This run uses the ASAP7 PDK with modified .lib files. The gates' delay, capacitance and power values were changed, so the results differ from those of the original ASAP7. The other PDK files (.lef, .gds, wire RC) are unchanged.

`config.mk`:
```
export PLATFORM = asap7
export DESIGN_NAME = rf_wr_delay_bypass_flat
export DESIGN_NICKNAME = d
export VERILOG_FILES = /design/src/rtl/rf_wr_delay_bypass_pkg.sv /design/src/rtl/rf_wr_delay_bypass_if.sv /design/src/rtl/rf_wr_delay_bypass_stage.sv /design/src/rtl/rf_wr_delay_bypass.sv /design/src/flat_wrapper.sv
export SDC_FILE = /design/constraint.sdc
export NUM_CORES = 1
export LEC_CHECK = 0
export BC_NLDM_LIB_FILES = /design/modified/asap7sc7p5t_AO_RVT_FF_nldm_211120.lib /design/modified/asap7sc7p5t_INVBUF_RVT_FF_nldm_220122.lib /design/modified/asap7sc7p5t_OA_RVT_FF_nldm_211120.lib /design/modified/asap7sc7p5t_SIMPLE_RVT_FF_nldm_211120.lib /design/modified/asap7sc7p5t_SEQ_RVT_FF_nldm_220123.lib
export BUFFER_PORTS_ARGS = -buffer_cell BUFx2_ASAP7_75t_R
export CORE_ASPECT_RATIO = 2
export CORE_MARGIN = 1
export CORE_UTILIZATION = 45
export CORNER = BC
export DETAILED_ROUTE_END_ITERATION = 8
export MAX_ROUTING_LAYER = M5
export PLACE_DENSITY = 0.69
export SYNTH_ARGS = -nofsm -noshare
export SYNTH_HDL_FRONTEND = slang
export SYNTH_SLANG_ARGS = --single-unit
```
`constraint.sdc`:
```
# times in ps, capacitances in fF
create_clock -name clk -period 354 [get_ports clk]
set_input_delay 70.8 -clock clk [delete_from_list [all_inputs] [get_ports clk]]
set_output_delay 70.8 -clock clk [all_outputs]
set_load 2 [all_outputs]
```
`src/rtl/rf_wr_delay_bypass_pkg.sv`:
```
// Shared helpers for the RF write-delay/bypass block: index-width function and
// the legal range of the write delay.
package rf_wr_delay_bypass_pkg;

    localparam int LAT_MIN = 1;
    localparam int LAT_MAX = 4;

    // Bits needed to encode n distinct values; never less than 1.
    function automatic int clogb2(input int n);
        int r;
        r = 0;
        for (int i = 0; i < 31; i++) begin
            if ((1 << i) < n) r = i + 1;
        end
        if (r < 1) r = 1;
        return r;
    endfunction

endpackage

```
`src/rtl/rf_wr_delay_bypass_if.sv`:
```
// Socket-side and RF-side signals of the write-delay/bypass block.
// master = socket/RF environment, slave = the delay block itself.
interface rf_wr_delay_bypass_if
    import rf_wr_delay_bypass_pkg::*;
#(
    parameter int data_width_g = 32,
    parameter int depth_g      = 16,
    parameter int latency_g    = 2
);
    localparam int OP_W   = clogb2(depth_g);
    localparam int PEND_W = clogb2(latency_g + 1);

    logic                    glock_in;
    logic                    wload_in;
    logic [OP_W-1:0]         wop_in;
    logic [data_width_g-1:0] wdata_in;
    logic                    rload_in;
    logic [OP_W-1:0]         rop_in;
    logic [data_width_g-1:0] rdata_out;
    logic                    rf_wload_out;
    logic [OP_W-1:0]         rf_wop_out;
    logic [data_width_g-1:0] rf_wdata_out;
    logic                    rf_rload_out;
    logic [OP_W-1:0]         rf_rop_out;
    logic [data_width_g-1:0] rf_rdata_in;
    logic [PEND_W-1:0]       pending_out;

    modport master (
        output glock_in, wload_in, wop_in, wdata_in, rload_in, rop_in, rf_rdata_in,
        input  rdata_out, rf_wload_out, rf_wop_out, rf_wdata_out,
               rf_rload_out, rf_rop_out, pending_out
    );

    modport slave (
        input  glock_in, wload_in, wop_in, wdata_in, rload_in, rop_in, rf_rdata_in,
        output rdata_out, rf_wload_out, rf_wop_out, rf_wdata_out,
               rf_rload_out, rf_rop_out, pending_out
    );

endinterface

```
`src/rtl/rf_wr_delay_bypass_stage.sv`:
```
// One {valid, op, data} write-delay stage with load enable and async reset.
module rf_wr_delay_bypass_stage #(
    parameter int op_w_g       = 4,
    parameter int data_width_g = 32
) (
    input  logic                    clk,
    input  logic                    rstx,
    input  logic                    en,
    input  logic                    valid_in,
    input  logic [op_w_g-1:0]       op_in,
    input  logic [data_width_g-1:0] data_in,
    output logic                    valid_out,
    output logic [op_w_g-1:0]       op_out,
    output logic [data_width_g-1:0] data_out
);

    logic                    valid_d, valid_q;
    logic [op_w_g-1:0]       op_d, op_q;
    logic [data_width_g-1:0] data_d, data_q;

    always_comb begin
        valid_d = valid_q;
        op_d    = op_q;
        data_d  = data_q;
        if (en) begin
            valid_d = valid_in;
            op_d    = op_in;
            data_d  = data_in;
        end
    end

    always_ff @(posedge clk or negedge rstx) begin
        if (!rstx) begin
            valid_q <= 1'b0;
            op_q    <= '0;
            data_q  <= '0;
        end else begin
            valid_q <= valid_d;
            op_q    <= op_d;
            data_q  <= data_d;
        end
    end

    assign valid_out = valid_q;
    assign op_out    = op_q;
    assign data_out  = data_q;

endmodule

```
`src/rtl/rf_wr_delay_bypass.sv`:
```
// Delays RF writes by latency_g unlocked cycles and forwards in-flight data to the
// read port so the architectural write-to-read latency stays one cycle.
module rf_wr_delay_bypass
    import rf_wr_delay_bypass_pkg::*;
#(
    parameter int data_width_g = 32,
    parameter int depth_g      = 16,
    parameter int latency_g    = 2
) (
    input  logic                clk,
    input  logic                rstx,
    rf_wr_delay_bypass_if.slave bus
);

    localparam int OP_W   = clogb2(depth_g);
    localparam int PEND_W = clogb2(latency_g + 1);

    if (latency_g < LAT_MIN || latency_g > LAT_MAX) begin : g_lat_chk
        $error("rf_wr_delay_bypass: latency_g must be within 1..4");
    end

    logic                    adv;
    logic [latency_g-1:0]    valid_s;
    logic [OP_W-1:0]         op_s   [latency_g];
    logic [data_width_g-1:0] data_s [latency_g];

    assign adv = ~bus.glock_in;

    for (genvar k = 0; k < latency_g; k++) begin : g_stage
        if (k == 0) begin : g_head
            rf_wr_delay_bypass_stage #(.op_w_g(OP_W), .data_width_g(data_width_g)) u_stage (
                .clk(clk), .rstx(rstx), .en(adv),
                .valid_in(bus.wload_in), .op_in(bus.wop_in), .data_in(bus.wdata_in),
                .valid_out(valid_s[k]), .op_out(op_s[k]), .data_out(data_s[k])
            );
        end else begin : g_body
            rf_wr_delay_bypass_stage #(.op_w_g(OP_W), .data_width_g(data_width_g)) u_stage (
                .clk(clk), .rstx(rstx), .en(adv),
                .valid_in(valid_s[k-1]), .op_in(op_s[k-1]), .data_in(data_s[k-1]),
                .valid_out(valid_s[k]), .op_out(op_s[k]), .data_out(data_s[k])
            );
        end
    end

    // Oldest stage is scanned first so the youngest match overrides it; the last
    // stage still counts because the RF commits it only on the coming edge.
    logic [data_width_g-1:0] byp_data;
    always_comb begin
        byp_data = bus.rf_rdata_in;
        for (int k = latency_g - 1; k >= 0; k--) begin
            if (valid_s[k] && (op_s[k] == bus.rop_in)) byp_data = data_s[k];
        end
    end

    logic [PEND_W-1:0] pending_d, pending_q;
    always_comb begin
        pending_d = pending_q;
        if (adv) begin
            pending_d = PEND_W'(bus.wload_in);
            for (int k = 0; k < latency_g - 1; k++) begin
                pending_d = pending_d + PEND_W'(valid_s[k]);
            end
        end
    end

    always_ff @(posedge clk or negedge rstx) begin
        if (!rstx) pending_q <= '0;
        else       pending_q <= pending_d;
    end

    assign bus.rdata_out    = byp_data;
    assign bus.rf_wload_out = valid_s[latency_g-1] & adv;
    assign bus.rf_wop_out   = op_s[latency_g-1];
    assign bus.rf_wdata_out = data_s[latency_g-1];
    assign bus.rf_rload_out = bus.rload_in;
    assign bus.rf_rop_out   = bus.rop_in;
    assign bus.pending_out  = pending_q;

endmodule

```
`src/flat_wrapper.sv`:
```
// flat-port wrapper written by rule: the top's interface ports become plain ports
module rf_wr_delay_bypass_flat import rf_wr_delay_bypass_pkg::*;
#(
    parameter int data_width_g = 32,
    parameter int depth_g      = 16,
    parameter int latency_g    = 2
)
  (clk, rstx, bus_glock_in, bus_wload_in, bus_wop_in, bus_wdata_in, bus_rload_in, bus_rop_in, bus_rf_rdata_in, bus_rdata_out, bus_rf_wload_out, bus_rf_wop_out, bus_rf_wdata_out, bus_rf_rload_out, bus_rf_rop_out, bus_pending_out);
  rf_wr_delay_bypass_if #(.data_width_g(data_width_g), .depth_g(depth_g), .latency_g(latency_g)) bus_i ();
  input  logic clk;
  input  logic rstx;
  input wire logic [$bits(bus_i.glock_in)-1:0] bus_glock_in;
  input wire logic [$bits(bus_i.wload_in)-1:0] bus_wload_in;
  input wire logic [$bits(bus_i.wop_in)-1:0] bus_wop_in;
  input wire logic [$bits(bus_i.wdata_in)-1:0] bus_wdata_in;
  input wire logic [$bits(bus_i.rload_in)-1:0] bus_rload_in;
  input wire logic [$bits(bus_i.rop_in)-1:0] bus_rop_in;
  input wire logic [$bits(bus_i.rf_rdata_in)-1:0] bus_rf_rdata_in;
  output wire logic [$bits(bus_i.rdata_out)-1:0] bus_rdata_out;
  output wire logic [$bits(bus_i.rf_wload_out)-1:0] bus_rf_wload_out;
  output wire logic [$bits(bus_i.rf_wop_out)-1:0] bus_rf_wop_out;
  output wire logic [$bits(bus_i.rf_wdata_out)-1:0] bus_rf_wdata_out;
  output wire logic [$bits(bus_i.rf_rload_out)-1:0] bus_rf_rload_out;
  output wire logic [$bits(bus_i.rf_rop_out)-1:0] bus_rf_rop_out;
  output wire logic [$bits(bus_i.pending_out)-1:0] bus_pending_out;
  assign bus_i.glock_in = bus_glock_in;
  assign bus_i.wload_in = bus_wload_in;
  assign bus_i.wop_in = bus_wop_in;
  assign bus_i.wdata_in = bus_wdata_in;
  assign bus_i.rload_in = bus_rload_in;
  assign bus_i.rop_in = bus_rop_in;
  assign bus_i.rf_rdata_in = bus_rf_rdata_in;
  assign bus_rdata_out = bus_i.rdata_out;
  assign bus_rf_wload_out = bus_i.rf_wload_out;
  assign bus_rf_wop_out = bus_i.rf_wop_out;
  assign bus_rf_wdata_out = bus_i.rf_wdata_out;
  assign bus_rf_rload_out = bus_i.rf_rload_out;
  assign bus_rf_rop_out = bus_i.rf_rop_out;
  assign bus_pending_out = bus_i.pending_out;
  rf_wr_delay_bypass #(.data_width_g(data_width_g), .depth_g(depth_g), .latency_g(latency_g)) u_core (.clk(clk), .rstx(rstx), .bus(bus_i));
endmodule
```
`asap7_excerpts/config.mk`:
```
# Some lines of asap7/config.mk
# The design's config.mk overrides what is set with ?=.
export DONT_USE_CELLS          = *x1p*_ASAP7* *xp*_ASAP7*
export DONT_USE_CELLS          += SDF* ICG*
export PLACE_DENSITY ?= 0.60
export MIN_ROUTING_LAYER       ?= M2
export MIN_CLK_ROUTING_LAYER   ?= M4
export MAX_ROUTING_LAYER       ?= M7
```
`asap7_excerpts/tech.lef`:
```
# Some lines of asap7/lef/asap7_tech_1x_201209.lef
LAYER M1
  TYPE ROUTING ;
  DIRECTION VERTICAL ;
  PITCH 0.036 ;
  WIDTH 0.018 ;
END M1
LAYER M2
  TYPE ROUTING ;
  DIRECTION HORIZONTAL ;
  WIDTH 0.018 ;
  PITCH 0.045 0.036 ;
END M2
LAYER M3
  TYPE ROUTING ;
  DIRECTION VERTICAL ;
  PITCH 0.036 ;
  WIDTH 0.018 ;
END M3
LAYER M4
  TYPE ROUTING ;
  DIRECTION HORIZONTAL ;
  PITCH 0.048 ;
  WIDTH 0.024 ;
END M4
LAYER M5
  TYPE ROUTING ;
  DIRECTION VERTICAL ;
  PITCH 0.048 ;
  WIDTH 0.024 ;
END M5
LAYER M6
  TYPE ROUTING ;
  DIRECTION HORIZONTAL ;
  PITCH 0.064 ;
  WIDTH 0.032 ;
END M6
LAYER M7
  TYPE ROUTING ;
  DIRECTION VERTICAL ;
  PITCH 0.064 ;
  WIDTH 0.032 ;
  TYPE ROUTING ;
  DIRECTION VERTICAL ;
END M7
# Some lines of asap7/lef/asap7sc7p5t_28_R_1x_220121a.lef
SITE asap7sc7p5t
  CLASS CORE ;
  SIZE 0.054 BY 0.270 ;
END asap7sc7p5t
```
`asap7_excerpts/setRC.tcl`:
```
# Some lines of asap7/setRC.tcl
# kohm/um and fF/um, for estimates until the routed wires are extracted.
set_layer_rc -layer M2 -resistance 4.62311E-02 -capacitance 1.84542E-01
set_layer_rc -layer M3 -resistance 3.63251E-02 -capacitance 1.53955E-01
set_layer_rc -layer M4 -resistance 2.03083E-02 -capacitance 1.89434E-01
set_layer_rc -layer M5 -resistance 1.93005E-02 -capacitance 1.71593E-01
set_layer_rc -layer M6 -resistance 1.18619E-02 -capacitance 1.76146E-01
set_layer_rc -layer M7 -resistance 1.25311E-02 -capacitance 1.47030E-01
set_wire_rc -signal -resistance 3.23151E-02 -capacitance 1.73323E-01
set_wire_rc -clock -resistance 5.13971E-02 -capacitance 1.44549E-01
```
`asap7_excerpts/modified/cells.lib`:
```
/* modified .lib (not the original values) */
/* Excerpt of the modified library that the flow read. Cells: for some kinds of gate, the type with
   the most total area after synthesis. Some cells of the worst setup path after layout are
   included. Some of that path's arcs have their delay table, with only the index points near the
   path's slews and loads. Where several tables fit an arc's edges, the slowest sets its delay;
   tables that set no delay on this path are left out. Further tables are examples, with their first
   few index points only. All files have the units and conditions of the first. Other cells,
   attributes and tables are omitted. */
/* /design/modified/asap7sc7p5t_AO_RVT_FF_nldm_211120.lib (modified) */
library (asap7sc7p5t_AO_RVT_FF_nldm_211120) {
  delay_model : table_lookup;
  capacitive_load_unit (1,ff);
  leakage_power_unit : "1pW";
  time_unit : "1ps";
  voltage_unit : "1V";
  input_threshold_pct_fall : 50;
  input_threshold_pct_rise : 50;
  nom_voltage : 0.77;
  output_threshold_pct_fall : 50;
  output_threshold_pct_rise : 50;
  slew_lower_threshold_pct_fall : 10;
  slew_lower_threshold_pct_rise : 10;
  slew_upper_threshold_pct_fall : 90;
  slew_upper_threshold_pct_rise : 90;
  lu_table_template (delay_template_7x7_x1) {
    variable_1 : input_net_transition;
    variable_2 : total_output_net_capacitance;
  }
  cell (AOI22x1_ASAP7_75t_R) {
    area : 0.1458;
    leakage_power () {
      value : 142.335;
    }
    pin (Y) {
      direction : output;
      function : "(!A1 * !B1) + (!A1 * !B2) + (!A2 * !B1) + (!A2 * !B2)";
      timing () {
        related_pin : "B2";
        timing_sense : negative_unate;
        timing_type : combinational;
        when : "(!A1 * A2 * B1)";
        cell_rise (delay_template_7x7_x1) {
          index_1 ("5, 10");
          index_2 ("0.72, 1.44, 2.88");
          values ( \
            "8.82353, 10.7459, 14.4873", \
            "9.95373, 11.8858, 15.6784" \
          );
        }
      }
    }
    pin (A1) {
      direction : input;
      capacitance : 1.13896;
    }
    pin (A2) {
      direction : input;
      capacitance : 1.26821;
    }
    pin (B1) {
      direction : input;
      capacitance : 1.04803;
    }
    pin (B2) {
      direction : input;
      capacitance : 1.18613;
    }
  }
}
/* /design/modified/asap7sc7p5t_INVBUF_RVT_FF_nldm_220122.lib (modified) */
library (asap7sc7p5t_INVBUF_RVT_FF_nldm_211120) {
  lu_table_template (delay_template_7x7_x1) {
    variable_1 : input_net_transition;
    variable_2 : total_output_net_capacitance;
  }
  cell (BUFx2_ASAP7_75t_R) {
    area : 0.0729;
    leakage_power () {
      value : 108.723;
    }
    pin (Y) {
      direction : output;
      function : "A";
    }
    pin (A) {
      direction : input;
      capacitance : 0.484715;
    }
  }
  cell (BUFx6f_ASAP7_75t_R) {
    area : 0.1458;
    pin (Y) {
      direction : output;
      function : "A";
      timing () {
        related_pin : "A";
        timing_sense : positive_unate;
        timing_type : combinational;
        cell_fall (delay_template_7x7_x1) {
          index_1 ("10, 20");
          index_2 ("11.52, 23.04, 46.08");
          values ( \
            "20.2293, 25.7607, 36.2987", \
            "23.7063, 29.2346, 39.8006" \
          );
        }
      }
    }
    pin (A) {
      direction : input;
      capacitance : 1.11985;
    }
  }
  cell (INVx1_ASAP7_75t_R) {
    area : 0.04374;
    leakage_power () {
      value : 39.7918;
    }
    pin (Y) {
      direction : output;
      function : "!A";
      timing () {
        related_pin : "A";
        timing_sense : negative_unate;
        timing_type : combinational;
        cell_rise (delay_template_7x7_x1) {
          index_1 ("5, 10, 20");
          index_2 ("0.72, 1.44");
          values ( \
            "4.42733, 6.11076", \
            "5.68724, 7.54427", \
            "7.47025, 9.93696" \
          );
        }
      }
    }
    pin (A) {
      direction : input;
      capacitance : 0.683716;
    }
  }
}
/* /design/modified/asap7sc7p5t_OA_RVT_FF_nldm_211120.lib (modified) */
library (asap7sc7p5t_OA_RVT_FF_nldm_211120) {
  lu_table_template (delay_template_7x7_x1) {
    variable_1 : input_net_transition;
    variable_2 : total_output_net_capacitance;
  }
  power_lut_template (power_template_7x7_x1) {
    variable_1 : input_transition_time;
    variable_2 : total_output_net_capacitance;
  }
  cell (OA21x2_ASAP7_75t_R) {
    area : 0.10206;
    leakage_power () {
      value : 176.406;
    }
    pin (Y) {
      direction : output;
      function : "(A1 * B) + (A2 * B)";
      timing () {
        related_pin : "A2";
        timing_sense : positive_unate;
        timing_type : combinational;
        cell_fall (delay_template_7x7_x1) {
          index_1 ("20, 40, 80, 160");
          index_2 ("1.44, 2.88");
          values ( \
            "20.4363, 22.7843", \
            "24.9392, 27.385", \
            "31.4393, 34.0065", \
            "40.4993, 43.2976" \
          );
        }
      }
      internal_power () {
        related_pin : "B";
        when : "(!A1 * A2)";
        rise_power (power_template_7x7_x1) {
          index_1 ("5, 10, 20");
          index_2 ("1.44, 2.88, 5.76");
          values ( \
            "0.355971, 0.372445, 0.390802", \
            "0.346298, 0.361678, 0.381011", \
            "0.338501, 0.349507, 0.356287" \
          );
        }
      }
    }
    pin (A1) {
      direction : input;
      capacitance : 0.785313;
    }
    pin (A2) {
      direction : input;
      capacitance : 0.823582;
    }
    pin (B) {
      direction : input;
      capacitance : 0.808128;
    }
  }
}
/* /design/modified/asap7sc7p5t_SIMPLE_RVT_FF_nldm_211120.lib (modified) */
library (asap7sc7p5t_SIMPLE_RVT_FF_nldm_250407) {
  lu_table_template (delay_template_7x7) {
    variable_1 : input_net_transition;
    variable_2 : total_output_net_capacitance;
  }
  power_lut_template (power_template_7x7) {
    variable_1 : input_transition_time;
    variable_2 : total_output_net_capacitance;
  }
  cell (AND2x2_ASAP7_75t_R) {
    area : 0.08748;
    cell_leakage_power : 212.938;
    leakage_power () {
      value : 212.938;
    }
    pin (Y) {
      direction : output;
      function : "(A * B)";
      timing () {
        related_pin : "A";
        timing_sense : positive_unate;
        timing_type : combinational;
        cell_rise (delay_template_7x7) {
          index_1 ("5, 10, 20");
          index_2 ("1.44, 2.88, 5.76");
          values ( \
            "12.021, 14.0794, 17.6301", \
            "12.8234, 14.8798, 18.4258", \
            "14.2554, 16.3227, 19.8792" \
          );
        }
      }
    }
    pin (A) {
      direction : input;
      capacitance : 0.701253;
    }
    pin (B) {
      direction : input;
      capacitance : 0.715494;
    }
  }
  cell (NAND2x1_ASAP7_75t_R) {
    area : 0.08748;
    cell_leakage_power : 137.283;
    leakage_power () {
      value : 137.283;
    }
    pin (Y) {
      direction : output;
      function : "(!A) + (!B)";
      timing () {
        related_pin : "A";
        timing_sense : negative_unate;
        timing_type : combinational;
        cell_rise (delay_template_7x7) {
          index_1 ("5, 10, 20");
          index_2 ("0.72, 1.44, 2.88");
          values ( \
            "7.44474, 9.36691, 13.1033", \
            "9.01822, 10.9519, 14.7137", \
            "11.8025, 14.1033, 18.0134" \
          );
        }
      }
      internal_power () {
        related_pin : "B";
        rise_power (power_template_7x7) {
          index_1 ("5, 10, 20");
          index_2 ("0.72, 1.44, 2.88");
          values ( \
            "0.367769, 0.40209, 0.433493", \
            "0.335427, 0.365204, 0.399839", \
            "0.323993, 0.341807, 0.365705" \
          );
        }
      }
    }
    pin (A) {
      direction : input;
      capacitance : 0.884764;
    }
    pin (B) {
      direction : input;
      capacitance : 0.886051;
    }
  }
  cell (NOR3x1_ASAP7_75t_R) {
    area : 0.16038;
    cell_leakage_power : 96.0037;
    leakage_power () {
      value : 96.0037;
    }
    pin (Y) {
      direction : output;
      function : "(!A * !B * !C)";
      timing () {
        related_pin : "A";
        timing_sense : negative_unate;
        timing_type : combinational;
        cell_rise (delay_template_7x7) {
          index_1 ("5, 10, 20");
          index_2 ("0.72, 1.44, 2.88");
          values ( \
            "4.97732, 6.5087, 9.45273", \
            "5.9882, 7.5401, 10.4924", \
            "7.26536, 9.30825, 12.6938" \
          );
        }
      }
    }
    pin (A) {
      direction : input;
      capacitance : 1.36347;
    }
    pin (B) {
      direction : input;
      capacitance : 1.32667;
    }
    pin (C) {
      direction : input;
      capacitance : 1.28934;
    }
  }
  cell (OR5x1_ASAP7_75t_R) {
    area : 0.11664;
    cell_leakage_power : 89.5427;
    leakage_power () {
      value : 89.5427;
    }
    pin (Y) {
      direction : output;
      function : "(A) + (B) + (C) + (D) + (E)";
    }
    pin (A) {
      direction : input;
      capacitance : 0.493586;
    }
    pin (B) {
      direction : input;
      capacitance : 0.454556;
    }
    pin (C) {
      direction : input;
      capacitance : 0.452812;
    }
    pin (D) {
      direction : input;
      capacitance : 0.453166;
    }
    pin (E) {
      direction : input;
      capacitance : 0.488635;
    }
  }
  cell (OR5x2_ASAP7_75t_R) {
    area : 0.13122;
    pin (Y) {
      direction : output;
      function : "(A) + (B) + (C) + (D) + (E)";
      timing () {
        related_pin : "E";
        timing_sense : positive_unate;
        timing_type : combinational;
        cell_fall (delay_template_7x7) {
          index_1 ("5, 10, 20");
          index_2 ("1.44, 2.88, 5.76");
          values ( \
            "38.7573, 42.3403, 48.0643", \
            "39.629, 43.2119, 48.9314", \
            "41.0687, 44.6497, 50.3752" \
          );
        }
      }
    }
    pin (A) {
      direction : input;
      capacitance : 0.493519;
    }
    pin (B) {
      direction : input;
      capacitance : 0.454612;
    }
    pin (C) {
      direction : input;
      capacitance : 0.452882;
    }
    pin (D) {
      direction : input;
      capacitance : 0.452774;
    }
    pin (E) {
      direction : input;
      capacitance : 0.489291;
    }
  }
  cell (TIEHIx1_ASAP7_75t_R) {
    area : 0.04374;
    cell_leakage_power : 1.02917;
    leakage_power () {
      value : 1.02917;
    }
    pin (H) {
      direction : output;
      function : "1";
    }
  }
  cell (XNOR2x1_ASAP7_75t_R) {
    area : 0.17496;
    cell_leakage_power : 162.213;
    leakage_power () {
      value : 162.213;
    }
    pin (Y) {
      direction : output;
      function : "(A * B) + (!A * !B)";
      timing () {
        related_pin : "A";
        timing_sense : positive_unate;
        timing_type : combinational;
        when : "B";
        cell_fall (delay_template_7x7) {
          index_1 ("20, 40");
          index_2 ("0.72, 1.44");
          values ( \
            "17.7228, 19.434", \
            "21.7477, 23.5012" \
          );
        }
      }
    }
    pin (A) {
      direction : input;
      capacitance : 1.81572;
    }
    pin (B) {
      direction : input;
      capacitance : 1.83518;
    }
  }
}
/* /design/modified/asap7sc7p5t_SEQ_RVT_FF_nldm_220123.lib (modified) */
library (asap7sc7p5t_SEQ_RVT_FF_nldm_220123) {
  lu_table_template (delay_template_7x7) {
    variable_1 : input_net_transition;
    variable_2 : total_output_net_capacitance;
  }
  power_lut_template (passive_power_template_7x1) {
    variable_1 : input_transition_time;
  }
  cell (DFFASRHQNx1_ASAP7_75t_R) {
    area : 0.37908;
    leakage_power () {
      value : 221.178;
    }
    pin (QN) {
      direction : output;
      function : "IQN";
      timing () {
        related_pin : "CLK";
        timing_sense : non_unate;
        timing_type : rising_edge;
        cell_fall (delay_template_7x7) {
          index_1 ("10, 20, 40");
          index_2 ("2.88, 5.76");
          values ( \
            "35.7379, 42.8644", \
            "37.8133, 44.9402", \
            "40.8752, 48.0078" \
          );
        }
      }
    }
    pin (CLK) {
      direction : input;
      capacitance : 0.608814;
      internal_power () {
        when : "(!D * !RESETN * !SETN * !QN)";
        rise_power (passive_power_template_7x1) {
          index_1 ("5, 10, 20");
          values ( \
            "0.404745, 0.398889, 0.393216" \
          );
        }
      }
    }
    pin (D) {
      direction : input;
      capacitance : 0.754349;
    }
    pin (RESETN) {
      direction : input;
      capacitance : 0.97152;
    }
    pin (SETN) {
      direction : input;
      capacitance : 1.409;
    }
    ff (IQN,IQNN) {
      clear : "!SETN";
      clocked_on : "CLK";
      next_state : "!D";
      preset : "!RESETN";
    }
  }
}
```
# results with the modified .lib
## Cells and area after synthesis, for the excerpt's cell types

Instances and area:

| library cell | number | area of all instances (um^2) |
|---|---|---|
| DFFASRHQNx1 | 76 | 28.810 |
| OA21x2 | 69 | 7.042 |
| NAND2x1 | 69 | 6.036 |
| AOI22x1 | 32 | 4.666 |
| BUFx2 | 54 | 3.937 |
| AND2x2 | 38 | 3.324 |
| INVx1 | 76 | 3.324 |
| XNOR2x1 | 6 | 1.050 |
| BUFx6f | 5 | 0.729 |
| OR5x1 | 2 | 0.233 |
| NOR3x1 | 1 | 0.160 |
| TIEHIx1 | 1 | 0.044 |
| types not in the excerpt (8) | 54 | 5.555 |
| total | 483 | 64.910 |

## Slew, load and delay along the final worst setup path

Loads are pin plus wire capacitance. Wire resistance can move a delay away from a plain table lookup.

- Kind: reg2out
- Launch clock arrival: 54.5 ps

Arcs:

| library cell | timing arc | edges | input wire delay (ps) | input slew (ps) | fanout | load (fF) | arc delay (ps) | output arrival (ps) |
|---|---|---|---|---|---|---|---|---|
| DFFASRHQNx1 | CLK to QN | rise to fall | 0.0 | 23.9 | 3 | 3.65 | 40.1 | 94.6 |
| XNOR2x1 | A to Y | fall to fall | 0.4 | 23.6 | 1 | 0.56 | 18.1 | 113.1 |
| OR5x2 | E to Y | fall to fall | 0.0 | 9.2 | 2 | 2.89 | 42.9 | 156.0 |
| BUFx6f | A to Y | fall to fall | 0.4 | 18.1 | 32 | 31.10 | 24.0 | 180.5 |
| OA21x2 | A2 to Y | fall to fall | 18.7 | 67.1 | 1 | 1.36 | 29.2 | 228.3 |
| AOI22x1 | B2 to Y | fall to rise | 0.1 | 9.3 | 1 | 0.61 | 9.5 | 238.0 |
| BUFx2 | A to Y | rise to rise | 0.0 | 20.6 | 1 | 2.28 | 21.0 | 259.1 |

- Data arrival time: 259.3 ps
- Required time: 283.2 ps
- Setup slack: 23.9 ps

# results with the modified .lib
==> metrics <==
period utilization=93.3%; Area contributors post-synth=DFFASRHQNx1 (44%), OA21x2 (11%), NAND2x1 (9.3%); layout cell share with drive strength beyond 1=43.0%; IO Port Bufs=150; Remaining DRCs=0; share of the synthesized area in the top cell type=44.4%; Core Region=141 µm²; pin count of the biggest net entering global routing=72; global-route wire length before repair=2.18 mm; die width=10.5 µm; Setup crit end kind=output pin; post-CTS sizing=0; number of buffers and inverters on the critical path=2; Util after Layout=56.5%; RSZ-0062 raised after global routing=no; Cell variety after synth=20; Post-synth ARST share=100%; die area=199 µm²; final wirelength=1.36 mm; MaxCap Viol Count=0; hold violation count in the final report=0; hpwl dp=1.04 mm; P per Cell Area=13200 mW/mm²; Post-synth top cells=DFFASRHQNx1 (76), INVx1 (76), NAND2x1 (69), OA21x2 (69), BUFx2 (54); Top delay family on crit path=buffers and inverters; status=complete, no violations; DR WL M4=78 µm; Total Routing Usage GR=11.1%; Slew HR=41.6%; leakage power=56.4 nW; slowest library cell on the worst path=OR5x2; CTS Buf Count=9; sequential cell area fraction in the yosys report=44.4%; CTS clk-pin slew, worst paths=24 ps; Die H=19.0 µm; clk sinks=76; setup TNS after final layout=0 ps; DR vias=4533; Root Buffer=BUFx4; Filler cells=828; Post-Syn Area per Cell=0.134 µm²; Data arrival, critical path=259 ps; Req. time, crit path=283 ps; prevailing post-synth register cell=DFFASRHQNx1; nets@finish=737; Post-CTS Hold Buffers=0; # diodes=0; crit path launch type=flop; Worst Hold Class=primary input to flop; Setup Viol. Count Final=0; GRT overflow=0; htree depth=3; 1st-iter DRT viols=85; Slew Limit Fails=0; maximum vdd drop=0.00345 V; synthesized flop and latch total=76; Site Rows=62; RePlAce Congestion=0.574; Yosys top cell by area=DFFASRHQNx1; warning count from the yosys run=1; Ports=153; Setup CP Type=flop to output pin; Antenna Nets Post-Route=0; CTS tree=done; wire length per cell=1.73 µm; Syn Std Cell Area=64.9 µm²; Layout area overhead=22.8%; WL M2=443 µm; vias in the first global route=4606; worst slew pin tran=187 ps; Clock Latency Late Sink=54 ps; drt pass-1 iters=2; Post-Synthesis Cells=483; Period minus WS final=330 ps; Initial Util=46.0%; CP Cell Sequence=XNOR2x1, OR5x2, BUFx6f, OA21x2, AOI22x1, BUFx2; CP Max Fanout=32; Routed M3 length=732 µm; slowest stage delay, CP=43 ps; setup bufs post-CTS=0; worst-case clock buffer depth=2; vias per cell=5.75; Fmax achieved=3030 MHz; Worst Skew=3.30 ps
per-layer routing:
layer	vias up	global-route usage (%)	part of all wire, %
M1	1755	-	-
M2	2444	16.1	32
M3	237	18.6	54
M4	97	2.01	5.7
M5	0	4.82	8.1
M6	0	-	0
M7	-	-	0
cells by family (layout without fill, tap and decap cells):
family,after synthesis,in the layout,share of synthesized area (%)
AOI/OAI and AO/OA,140,140,23.3
buffers and inverters,144,251,14.5
and+or+nand+nor,113,113,15.4
DFF,76,76,44.4
xor gates and xnor gates,9,9,2.36
other,1,76,0.0674
stage by stage:
step                setup slack (ps)  hold WS, ps  instance area (µm²)  std cells  power, mW
floorplan                       94.9         40.1                 68.2        558      0.652
global placement                39.6         39.2                 77.7        773      0.723
detailed placement              39.7         39.1                 77.7        773      0.726
CTS                             31.0         29.5                 79.7        789       1.05
global route                    19.5         27.6                 79.7        789       1.08
finish                          23.9         30.8                 79.7        789       1.05
registers in the layout, summed over array words and instances (netlist names):
| register | count |
|---|---|
| u_core.g_stage.g_head.u_stage.data_out | 32 |
| u_core.g_stage.g_body.u_stage.data_out | 32 |
| u_core.g_stage.g_head.u_stage.op_out | 4 |
| u_core.g_stage.g_body.u_stage.op_out | 4 |
| u_core.bus.pending_out | 2 |
| u_core.g_stage.g_head.u_stage.valid_out | 1 |
| u_core.g_stage.g_body.u_stage.valid_out | 1 |
where the power goes:
| part | switching (mW) | internal [mW] |
|---|---|---|
| combinational | 0.122 | 0.198 |
| sequential | 0.0326 | 0.362 |
| clock | 0.129 | 0.205 |
area by class of cell:
class	instances	area [µm²]	area share [%]
tap	124	3.62	4.54
inverter	76	3.32	4.17
timing repair buffer	159	11.9	14.9
sequential	76	28.8	36.2
multi-input combinational	262	26.7	33.5
tie	76	3.32	4.17
clock buffer	13	1.74	2.18
clock inverter	3	0.277	0.348
final timing paths:
path	startpoint	to	slack (ps)	depth (start not counted)
max reg2reg	u_core.g_stage[0].g_head.u_stage.valid_out$_DFFE_PN0N_	u_core.bus.pending_out[0]$_DFFE_PN0N_	253	3
min	bus_wop_in[0]	u_core.g_stage[0].g_head.u_stage.op_out[0]$_DFFE_PN0N_	31	2
min in group asynchronous	rstx	u_core.g_stage[1].g_body.u_stage.data_out[12]$_DFFE_PN0N_	31	1
min reg2reg	u_core.bus.pending_out[0]$_DFFE_PN0N_	u_core.bus.pending_out[0]$_DFFE_PN0N_	40	2
max in group asynchronous	rstx	u_core.g_stage[0].g_head.u_stage.data_out[30]$_DFFE_PN0N_	231	2
max	u_core.g_stage[1].g_body.u_stage.op_out[1]$_DFFE_PN0N_	bus_rdata_out[13]	24	6
worst reg2reg max path: cells and delay by family (launching register included):
family,cells,stage delay (ps)
xor+xnor,1,30
compound gates,1,16
flops,1,41
simple gates,1,11
layout by cell type (no fill, tap or decap), drive strengths merged:
| cell | count |
|---|---|
| BUF | 172 |
| OR5 | 2 |
| DFFASRHQN | 76 |
| AOI22 | 32 |
| NOR2 | 1 |
| OA21 | 69 |
| AO21 | 39 |
| AND3 | 1 |
| NOR3 | 1 |
| XNOR2 | 9 |
| OR3 | 1 |
| AND2 | 38 |
| TIEHI | 76 |
| NAND2 | 69 |
| INV | 79 |
No activity file was read; power rests on OpenSTA's default activity.
